===== src/rtl/pc_seq_pkg.sv =====
// pc_seq_pkg: shared branch-mode encodings and sequencer FSM states
// for the naiveCPU fetch-address unit.
package pc_seq_pkg;

    // Branch/jump modes driven by the decode stage
    localparam logic [2:0] MODE_NONE  = 3'b000;
    localparam logic [2:0] MODE_BEQZ  = 3'b001;
    localparam logic [2:0] MODE_BNEZ  = 3'b010;
    localparam logic [2:0] MODE_BTEQZ = 3'b011;
    localparam logic [2:0] MODE_BTNEZ = 3'b100;
    localparam logic [2:0] MODE_JR    = 3'b101;
    localparam logic [2:0] MODE_B     = 3'b110;
    localparam logic [2:0] MODE_ERET  = 3'b111;

    // Sequencer states: TRAP doubles as the "handler active" flag
    typedef enum logic [1:0] {
        ST_RUN  = 2'b00,
        ST_HOLD = 2'b01,
        ST_TRAP = 2'b10
    } pc_state_t;

endpackage


===== src/rtl/pc_branch_eval.sv =====
// pc_branch_eval: combinational branch resolution. Decides whether the
// decode-stage mode is taken and produces the jump target.
module pc_branch_eval
    import pc_seq_pkg::*;
#(
    parameter int ADDR_W = 16,
    parameter int IMM_W  = 8
) (
    input  logic [2:0]        mode,
    input  logic [ADDR_W-1:0] rs,
    input  logic              t,
    input  logic [IMM_W-1:0]  imm,
    input  logic [ADDR_W-1:0] base,
    input  logic [ADDR_W-1:0] epc,
    output logic              taken,
    output logic [ADDR_W-1:0] target
);

    logic [ADDR_W-1:0] imm_ext;
    logic [ADDR_W-1:0] rel_target;

    // Relative target wraps modulo 2^ADDR_W; no overflow is reported
    assign imm_ext    = {{(ADDR_W-IMM_W){imm[IMM_W-1]}}, imm};
    assign rel_target = base + imm_ext;

    // Select taken/target per mode; not-taken leaves target unused
    always_comb begin
        taken  = 1'b0;
        target = rel_target;
        case (mode)
            MODE_BEQZ:  taken = (rs == '0);
            MODE_BNEZ:  taken = (rs != '0);
            MODE_BTEQZ: taken = (t == 1'b0);
            MODE_BTNEZ: taken = (t == 1'b1);
            MODE_JR: begin
                taken  = 1'b1;
                target = rs;
            end
            MODE_B:     taken = 1'b1;
            MODE_ERET: begin
                taken  = 1'b1;
                target = epc;
            end
            default:    taken = 1'b0;
        endcase
    end

endmodule


===== src/rtl/pc_sequencer.sv =====
// pc_sequencer: registered fetch PC with stall hold, trap entry/return
// and a registered redirect pulse for wrong-path squash.
// Optional build macro: PC_ALIGN_CHECK_EN (odd taken targets trap and
// set the sticky misalign_o output).
module pc_sequencer
    import pc_seq_pkg::*;
#(
    parameter int              ADDR_W    = 16,
    parameter int              IMM_W     = 8,
    parameter int              INST_STEP = 2,
    parameter logic [ADDR_W-1:0] RESET_PC = 16'h0000,
    parameter logic [ADDR_W-1:0] TRAP_VEC = 16'h0008
) (
    input  logic              clk,
    input  logic              rst,
    input  logic              stall_i,
    input  logic [2:0]        mode_i,
    input  logic [ADDR_W-1:0] rs_i,
    input  logic              t_i,
    input  logic [IMM_W-1:0]  imm_i,
    input  logic [ADDR_W-1:0] base_i,
    input  logic              trap_i,
`ifdef PC_ALIGN_CHECK_EN
    output logic              misalign_o,
`endif
    output logic [ADDR_W-1:0] pc_o,
    output logic              redirect_o,
    output logic [ADDR_W-1:0] epc_o,
    output logic              in_trap_o
);

    pc_state_t         state, state_next;
    logic [ADDR_W-1:0] pc_q, pc_next;
    logic [ADDR_W-1:0] epc_q, epc_next;
    logic              redirect_q, redirect_next;
    logic              taken;
    logic [ADDR_W-1:0] target;
    logic              in_trap;
    logic              align_trap;
    logic              trap_accept;
`ifdef PC_ALIGN_CHECK_EN
    logic              misalign_q, misalign_next;
`endif

    pc_branch_eval #(
        .ADDR_W (ADDR_W),
        .IMM_W  (IMM_W)
    ) u_branch_eval (
        .mode   (mode_i),
        .rs     (rs_i),
        .t      (t_i),
        .imm    (imm_i),
        .base   (base_i),
        .epc    (epc_q),
        .taken  (taken),
        .target (target)
    );

    assign in_trap = (state == ST_TRAP);

    // A misaligned target only counts when the branch is actually consumed
    // (not stalled) and no handler is already running.
`ifdef PC_ALIGN_CHECK_EN
    assign align_trap = taken && target[0] && !stall_i && !in_trap;
`else
    assign align_trap = 1'b0;
`endif

    // Nested traps and trap/ERET collisions drop out here: no accept in TRAP
    assign trap_accept = !in_trap && (trap_i || align_trap);

    // Next-state and next-PC selection in priority order: trap, stall, branch, step
    always_comb begin
        state_next    = state;
        pc_next       = pc_q + ADDR_W'(INST_STEP);
        epc_next      = epc_q;
        redirect_next = 1'b0;
`ifdef PC_ALIGN_CHECK_EN
        misalign_next = misalign_q;
`endif
        if (trap_accept) begin
            pc_next       = TRAP_VEC;
            redirect_next = 1'b1;
            state_next    = ST_TRAP;
`ifdef PC_ALIGN_CHECK_EN
            epc_next      = trap_i ? pc_q : target;
            misalign_next = misalign_q | align_trap;
`else
            epc_next      = pc_q;
`endif
        end else if (stall_i) begin
            pc_next    = pc_q;
            state_next = in_trap ? ST_TRAP : ST_HOLD;
        end else if (taken) begin
            pc_next       = target;
            redirect_next = 1'b1;
            if (mode_i == MODE_ERET) begin
                state_next = ST_RUN;
`ifdef PC_ALIGN_CHECK_EN
                misalign_next = 1'b0;
`endif
            end else begin
                state_next = in_trap ? ST_TRAP : ST_RUN;
            end
        end else begin
            state_next = in_trap ? ST_TRAP : ST_RUN;
        end
    end

    // State and fetch registers; async reset discards any pending redirect
    always_ff @(posedge clk or negedge rst) begin
        if (!rst) begin
            state      <= ST_RUN;
            pc_q       <= RESET_PC;
            epc_q      <= '0;
            redirect_q <= 1'b0;
        end else begin
            state      <= state_next;
            pc_q       <= pc_next;
            epc_q      <= epc_next;
            redirect_q <= redirect_next;
        end
    end

`ifdef PC_ALIGN_CHECK_EN
    // Sticky misalignment flag, cleared by the handler's ERET
    always_ff @(posedge clk or negedge rst) begin
        if (!rst) misalign_q <= 1'b0;
        else      misalign_q <= misalign_next;
    end

    assign misalign_o = misalign_q;
`endif

    assign pc_o       = pc_q;
    assign redirect_o = redirect_q;
    assign epc_o      = epc_q;
    assign in_trap_o  = in_trap;

endmodule


===== config.mk =====
export PLATFORM = asap7
export DESIGN_NAME = pc_sequencer
export DESIGN_NICKNAME = d
export VERILOG_FILES = /design/src/rtl/pc_seq_pkg.sv /design/src/rtl/pc_branch_eval.sv /design/src/rtl/pc_sequencer.sv
export SDC_FILE = /design/constraint.sdc
export NUM_CORES = 1
export LEC_CHECK = 0
export ABC_CLOCK_PERIOD_IN_PS = 810
export BUFFER_PORTS_ARGS = -buffer_cell BUFx2_ASAP7_75t_R
export CORE_UTILIZATION = 30
export CORNER = TC
export DETAILED_ROUTE_END_ITERATION = 16
export MAX_ROUTING_LAYER = M5
export PLACE_DENSITY = 0.5
export SLEW_MARGIN = 15
export SYNTH_ARGS = -nofsm -noshare
export SYNTH_HDL_FRONTEND = slang
export SYNTH_SLANG_ARGS = --single-unit
export TNS_END_PERCENT = 10

===== constraint.sdc =====
# times in ps, capacitances in fF
create_clock -name clk -period 810 [get_ports clk]
set_input_delay 81 -clock clk [delete_from_list [all_inputs] [get_ports clk]]
set_output_delay 81 -clock clk [all_outputs]
set_load 1 [all_outputs]

-- Word-level counts from Yosys, hierarchy flattened
Cells that the tools add are included.
- bits in registers: 35
- add/sub/neg operators: 2
- eq/ne operators: 9
- mux-type cells: 14
- bitwise logic cells: 1
- reduce and logical (&&, ||, !) cells: 5
- operators with widths (operator ; number):
    $mux 16 ; 3
    $pmux 16 s2 ; 1
    $add 16x16->16 ; 1
    $add 16x2->16 const B ; 1
    $logic_not 16->1 ; 1
    $reduce_bool 16->1 ; 1
    $eq 3x3->1 const B ; 4
    $mux 2 ; 6
    $eq 3x2->1 const B ; 2
    $pmux 1 s5 ; 1
    $eq 3x1->1 const B ; 1
    $mux 1 ; 3
    $reduce_or 3->1 ; 1
    $eq 2x2->1 const B ; 1
    $ne 2x1->1 const B ; 1
    $logic_and 1x1->1 ; 1
    $logic_not 1->1 ; 1
    $not 1->1 ; 1

-- Logic depth before layout (Yosys ltp)
Gate-level depths: netlist (run 1).
- depth in word-level cells: 6
- gate-level depth with buffers: 9

-- Modules after synthesis
From an unflattened synthesis (run 1), not the netlist that was laid out.
- cell total of the unflattened synthesis: 408
- area total of the unflattened synthesis: 50.374 um^2
- by module, submodules not included (module ; instances ; cells each ; area each (um^2)):
    pc_sequencer ; 1 ; 209 ; 28.898
    pc_branch_eval ; 1 ; 199 ; 21.476

-- Least setup slack after synthesis (run 1)
OpenSTA, ideal clock, no wires.
- path type: reg2reg
- from: register pc_q[2] (netlist: pc_o[2])
- to: register pc_q[14] (netlist: pc_o[14])
- data arrival time: 373.4 ps
- data required time: 782.7 ps
- slack: 409.4 ps
- cell stages (with the launch flop): 8
- path buffers: 0
- period minus slack after synthesis: 400.6 ps
- cells stage by stage: DFFASRHQNx1 -> OR4x1 -> OR4x1 -> OR5x1 -> OR3x1 -> OR4x1 -> OA211x2 -> OAI21x1
- word-level cells in the longest chain between the ends: 4
- ends and longest elaborated chain (item ; line ; text):
    from (decl) ; pc_sequencer.sv:33 ; logic [ADDR_W-1:0] pc_q, pc_next;
    from (signal assigned) ; pc_sequencer.sv:119 ; pc_q <= pc_next;
    $add 16x2->16 ; pc_sequencer.sv:75 ; pc_next = pc_q + ADDR_W'(INST_STEP);
    $mux 16 ; pc_sequencer.sv:94 ; end else if (taken) begin
    $mux 16 ; pc_sequencer.sv:91 ; end else if (stall_i) begin
    $mux 16 ; pc_sequencer.sv:81 ; if (trap_accept) begin
Every way passes these cells. The select of a mux whose other input is x is not followed.
A chain may end at the register's enable or synchronous reset.

-- Final worst setup path (run 1)
Ends and elaborated chain as after synthesis.

==> flow_summary_export.csv, run 1 <==
group,metric,value,unit
outcome,status,"completed",
yosys,syn_inst,398,
critical_path,crit_slowest_cell,"DFFASRHQNx1",
timing,rsz0062_at_grt,"no",
critical_path,worstSetupStartpointType,"flop",
clock_tree,numCtsBuffers,5,
critical_path,required,848,ps
placed_design,place_hpwl,993.6,um
critical_path,cp_num_buf_inv,0,
clock_tree,root_buffer,"BUFx4",
timing,finalClockSkew,3.629,ps
die,placementRows,46,
clock_tree,htreeDepth,2,
timing,tns,0,ps
timing,fmax,2324,MHz
clock_tree,cts_buffer_depth,2,
hold_path,holdCritPathClass,"in2async",
clock_tree,clock_sinks,35,
timing,maxSlewViolCount,0,
timing,period_minus_slack,430.4,ps
critical_path,r2r-end,"pc_o[14]",
timing,period_share,53.13,%
power,ir_drop,0.8741,mV
critical_path,crit_top_cell,"OR4x1",
layout,final_net_count,547,
layout,post-route-util,36.81,%
clock_tree,cts.reportedPaths.clkPinSlew,24,ps
global_routing,grt-ovfl-total,0,
yosys,synth_ff_type,"DFFASRHQNx1",
power,p_per_area,4930,nW/um^2
drt,wl_per_cell,2.166,um
clock_tree,cts_tree,"done",
critical_path,cp_top_family,"simple AND/OR/NAND/NOR gates",
drt,drcViolationCount,0,
timing,whs,51.32,ps
critical_path,crit_path_end_kind,"flop",
global_routing,grt_pass1_wl,1988,um
drt,via_per_inst,6.953,
die,die_h,14.72,um
die,start_util,30.81,%
clock_tree,cts_setup_buffers,0,
layout,drive_gt1_share,41.28,%
critical_path,critPathMaxStageDelay,79,ps
clock_tree,cts-hold-fix-buffers,0,
yosys,synth_area,48.57,um^2
yosys,ys_ff_latch,35,
drt,drtPass1Iterations,3,
power,cellLeakagePower,0.03886,uW
drt,drtIter0Drc,128,
yosys,synth_cell_types,37,
die,pin_count,82,
flow_run,drv_cap,0,
die,core_area,157.6,um^2
critical_path,reg2reg_slack,380,ps
die,fp.dieW,14.72,um
layout,fill_cells,816,
global_routing,grt_use_total,9.497,%
drt,routed_wl,1280,um
yosys,seq_area_frac_synth,27.32,%
timing,worst_pin_slew,175.7,ps
drt,via_count,4109,
yosys,avgSynthCellArea,0.1220,um^2
layout,diodes,0,
power,finalPower,286.0,uW
global_routing,grt_max_degree,36,
placed_design,portBuffers,81,
timing,hold_viol,0,
critical_path,crit_chain,"OR4x1 > OR4x1 > OR5x1 > OR3x1 > OR4x1 > OA211x2 > OAI21x1",
drt,antenna_left,0,
layout,area.growth.synth_to_final,19.45,%
timing,setup_viol,0,
global_routing,grt_pass1_vias,3813,
critical_path,path_class,"reg2reg",
critical_path,cp_max_fo,6,
yosys,synthArstFlopShare,100.0,%
critical_path,rr_startpoint,"pc_o[2]",
clock_tree,cts_resized,0,
critical_path,cp.arrival,468,ps
yosys,ys_warn_count,1,
critical_path,reg2reg_depth,7,
clock_tree,clk_latency,57,ps
timing,slew-limit-headroom,45.11,%
die,dieArea,216.8,um^2
placed_design,gp_congestion,0.6045,
## synth_stat cells (2+ instances only)
master       number  share of area [%]
AND5x1            2               0.48
AOI221x1          2               0.84
OA211x2          17                4.1
AND2x2           24                4.3
AOI21x1           2               0.48
NOR2x1           10                1.8
MAJx2             3               0.81
OR5x1             5                1.2
BUFx2            23                3.5
AO31x2            2               0.96
NAND2x1          30                5.4
DFFASRHQNx1      35                 27
XNOR2x2          13                4.3
AOI22x1           3               0.90
AO21x1           42                7.6
AND4x1            6                1.3
OA21x2           31                6.5
INVx1            48                4.3
OR2x2            10                1.8
OR3x1            15                2.7
OR4x1            19                4.0
AO22x1            3               0.81
AO221x1           3               0.90
OAI21x1          10                2.4
XOR2x2           12                4.0
AO32x1           10                2.4
NOR3x1            2               0.66
AND3x1            7                1.3
## final cells by class
class	count	area (um^2)	share of cell area, %
Clock buffer	7	0.8894	1.533
Clock inverter	1	0.07290	0.1257
Inverter	48	2.100	3.619
Multi-Input combinational cell	291	31.48	54.26
Sequential cell	35	13.27	22.87
Tap cell	92	2.683	4.624
Tie cell	35	1.531	2.639
Timing Repair Buffer	82	5.992	10.33
## per-stage QoR
step | instance area (um^2) | instances | worst slack (ps)
final | 58.01 | 591 | 379.6
after global placement | 57.05 | 583 | 362.4
after detailed placement | 57.05 | 583 | 355.4
after CTS | 58.01 | 591 | 385.0
after global routing | 58.01 | 591 | 373.4
after floorplan | 50.05 | 432 | 409.4
## placed cells by master, fill, tap and decap left out, drive strengths merged, types with 17 or more instances in the layout
master	count
TIEHI	35
NAND2	30
OA211	17
AO21	42
BUF	89
OR4	19
INV	49
DFFASRHQN	35
OA21	31
AND2	24
## registers in the layout, indices dropped and copies added, names as in the netlist
| name | flops |
|---|---|
| state | 2 |
| redirect_o | 1 |
| pc_o | 16 |
| epc_o | 16 |
## power by group
group	switching, uW	internal, uW
clock network	18.6	20.9
logic	71.0	77.1
registers	20.4	78.1
total	110	176
## metal layers
layer	GRT usage, %	wire [um]	up-vias
M7	-	0	-
M6	-	0	0
M5	2.857	66	0
M4	1.371	86	48
M3	13.62	579	213
M2	17.86	547	2271
M1	-	-	1577
## kinds of logic after synthesis
logic type | Yosys count | synth area share, %
adder cells (fa/ha/maj) | 4 | 1.231
buffers and inverters | 71 | 7.775
flip-flops | 35 | 27.32
AND/OR/NAND/NOR | 131 | 25.22
XOR/XNOR | 25 | 8.256
other | 1 | 0.09006
AO/OA/AOI/OAI | 131 | 30.11
## how the worst max path moves through the flow
stage / depth (start not counted) / from / to / slack [ps]
2_1_floorplan: 7 / pc_o[2] / pc_o[14] / 409
3_5_place_dp: 7 / mode_i[1] / pc_o[12] / 355
3_3_place_gp: 7 / mode_i[1] / pc_o[12] / 362
6_report: 7 / pc_o[2] / pc_o[14] / 380
4_1_cts: 7 / pc_o[2] / pc_o[14] / 385
5_1_grt: 7 / pc_o[2] / pc_o[14] / 373
(Power assumes the default switching activity.)
==> run 2, diff against run 1 <==
--- a/config.mk
+++ b/config.mk
@@ -5,13 +5,13 @@
 export SDC_FILE = /design/constraint.sdc
 export NUM_CORES = 1
 export LEC_CHECK = 0
-export ABC_CLOCK_PERIOD_IN_PS = 810
+export ABC_CLOCK_PERIOD_IN_PS = 380
 export BUFFER_PORTS_ARGS = -buffer_cell BUFx2_ASAP7_75t_R
 export CORE_UTILIZATION = 30
 export CORNER = TC
 export DETAILED_ROUTE_END_ITERATION = 16
 export MAX_ROUTING_LAYER = M5
-export PLACE_DENSITY = 0.5
+export PLACE_DENSITY = 0.51
 export SLEW_MARGIN = 15
 export SYNTH_ARGS = -nofsm -noshare
 export SYNTH_HDL_FRONTEND = slang
==> constraint.sdc (replaced) <==
# times in ps, capacitances in fF
create_clock -name clk -period 380 [get_ports clk]
set_input_delay 38 -clock clk [delete_from_list [all_inputs] [get_ports clk]]
set_output_delay 38 -clock clk [all_outputs]
set_load 1 [all_outputs]
==> run 2 against run 1 <==
  * Die area did not move
  * First-iteration DRC count rose by 1.6%
  * Clock skew fell by 0.17 ps
  * Via count rose by 2.1%
  * Sequential power rose by 110%
  * Clock-buffer cell count fell by 1
  * Sequential share of layout area fell by 0.26 points
  * Critical path depth did not move
  * Global-route usage rose by 0.18 points
  * Final area rose by 1.2%
  * Fmax rose by 21%
  * Total power rose by 110%
  * Largest cell class unchanged
==> flow_summary_export.csv, run 2 (synthesized netlist as in run 1, its figures left out) <==
group,metric,value,unit
drt,drtPass1Iterations,4,
timing,period_minus_slack,356.1,ps
layout,diodes,0,
clock_tree,cts_setup_buffers,0,
critical_path,crit_top_cell,"OR4x1",
die,start_util,30.81,%
drt,m3_length,613,um
timing,maxSlewViolCount,0,
critical_path,cp_max_fo,5,
die,pin_count,82,
drt,via_count,4194,
layout,drive_gt1_share,42.44,%
critical_path,critPathMaxStageDelay,66,ps
placed_design,dp.cells,595,
timing,period_share,93.71,%
layout,area.growth.synth_to_final,20.83,%
clock_tree,cts_buffer_depth,2,
flow_run,drv_cap,0,
drt,routed_wl,1325,um
timing,slew-limit-headroom,48.35,%
critical_path,cp_num_buf_inv,0,
drt,drtIter0Drc,130,
drt,drcViolationCount,0,
placed_design,place_hpwl,1036,um
outcome,status,"completed",
timing,setup_viol,0,
layout,final_net_count,559,
layout,finalNonFillerCells,601,
power,finalPower,592.8,uW
clock_tree,cts_resized,0,
die,dieArea,216.8,um^2
critical_path,cp_top_family,"simple AND/OR/NAND/NOR gates",
timing,fmax,2808,MHz
placed_design,portBuffers,81,
drt,wl_per_cell,2.205,um
critical_path,worstSetupStartpointType,"flop",
global_routing,grt-ovfl-total,0,
die,die_h,14.72,um
clock_tree,numCtsBuffers,5,
critical_path,cp.arrival,392,ps
clock_tree,cts.reportedPaths.clkPinSlew,21,ps
layout,layout_commonest_cell,"BUFx2",
global_routing,grt_pass1_vias,3933,
drt,wl_m4,118,um
critical_path,required,416,ps
placed_design,place_area,58.10,um^2
critical_path,crit_slowest_cell,"DFFASRHQNx1",
critical_path,crit_chain,"OR4x1 > OR4x1 > OR5x1 > OR3x1 > OR4x1 > OA211x2 > OAI21x1",
clock_tree,htreeDepth,2,
critical_path,path_class,"reg2reg",
placed_design,gp_congestion,0.6239,
global_routing,grt_pass1_wl,2036,um
clock_tree,clk_latency,55,ps
layout,final_cell_mix,"82 x BUFx2, 48 x INVx1, 42 x AO21x1, 35 x DFFASRHQNx1, 35 x TIEHIx1",
drt,via_per_inst,6.978,
timing,finalClockSkew,3.462,ps
clock_tree,cts_tree,"done",
drt,antenna_left,0,
timing,whs,11.01,ps
layout,final_area,58.68,um^2
clock_tree,cts-hold-fix-buffers,0,
clock_tree,root_buffer,"BUFx4",
timing,tns,0,ps
timing,hold_viol,0,
critical_path,crit_path_end_kind,"flop",
die,fp.dieW,14.72,um
hold_path,holdCritPathClass,"in2async",
clock_tree,clock_sinks,35,
die,placementRows,46,
power,ir_drop,1.995,mV
timing,worst_pin_slew,165.3,ps
power,p_per_area,10100,nW/um^2
drt,wl_m2,549,um
timing,rsz0062_at_grt,"no",
power,cellLeakagePower,0.04011,uW
global_routing,grt_use_total,9.682,%
die,core_area,157.6,um^2
global_routing,grt_max_degree,36,
run 2: power breakdown:
part | switching, uW | internal [uW] | total [uW]
Combinational | 155 | 168 | 323
Sequential | 41.1 | 167 | 208
Clock | 35.3 | 26.5 | 61.8
Total | 231 | 361 | 593
run 2: worst paths after layout:
path	cells past startpoint	slack [ps]	start	end
setup / recovery	7	24	pc_o[3]	pc_o[14]
min in group clk	4	24	trap_i	pc_o[1]
hold / removal	1	11	rst	state[0]
max in group asynchronous	1	336	rst	pc_o[11]
hold reg to reg	1	57	pc_o[0]	pc_o[0]
setup reg to reg	7	24	pc_o[3]	pc_o[14]
run 2: stage by stage:
step / utilization, % / setup slack (ps)
finish: 37.23 / 23.91
global route: 37.23 / 19.97
CTS: 37.23 / 26.77
detailed placement: 36.86 / 15.03
global placement: 36.86 / 14.95
floorplan: - / -11.94
run 2: final cells by class:
| cell class | count | area, um^2 |
|---|---|---|
| sequential | 35 | 13.27 |
| fill | 838 | 98.93 |
| tie | 35 | 1.531 |
| timing repair buffer | 94 | 7.042 |
| inverter | 48 | 2.100 |
| multi-input combinational | 291 | 31.48 |
| tap | 92 | 2.683 |
| clock buffer | 6 | 0.5832 |
run 2: metal layers:
| layer | up-vias | part of all wire (%) | GRT usage (%) |
|---|---|---|---|
| M7 | - | 0 | - |
| M6 | 0 | 0 | - |
| M5 | 0 | 3.3 | 1.950 |
| M4 | 39 | 8.9 | 2.335 |
| M3 | 222 | 46 | 14.37 |
| M2 | 2334 | 41 | 17.62 |
| M1 | 1599 | - | - |
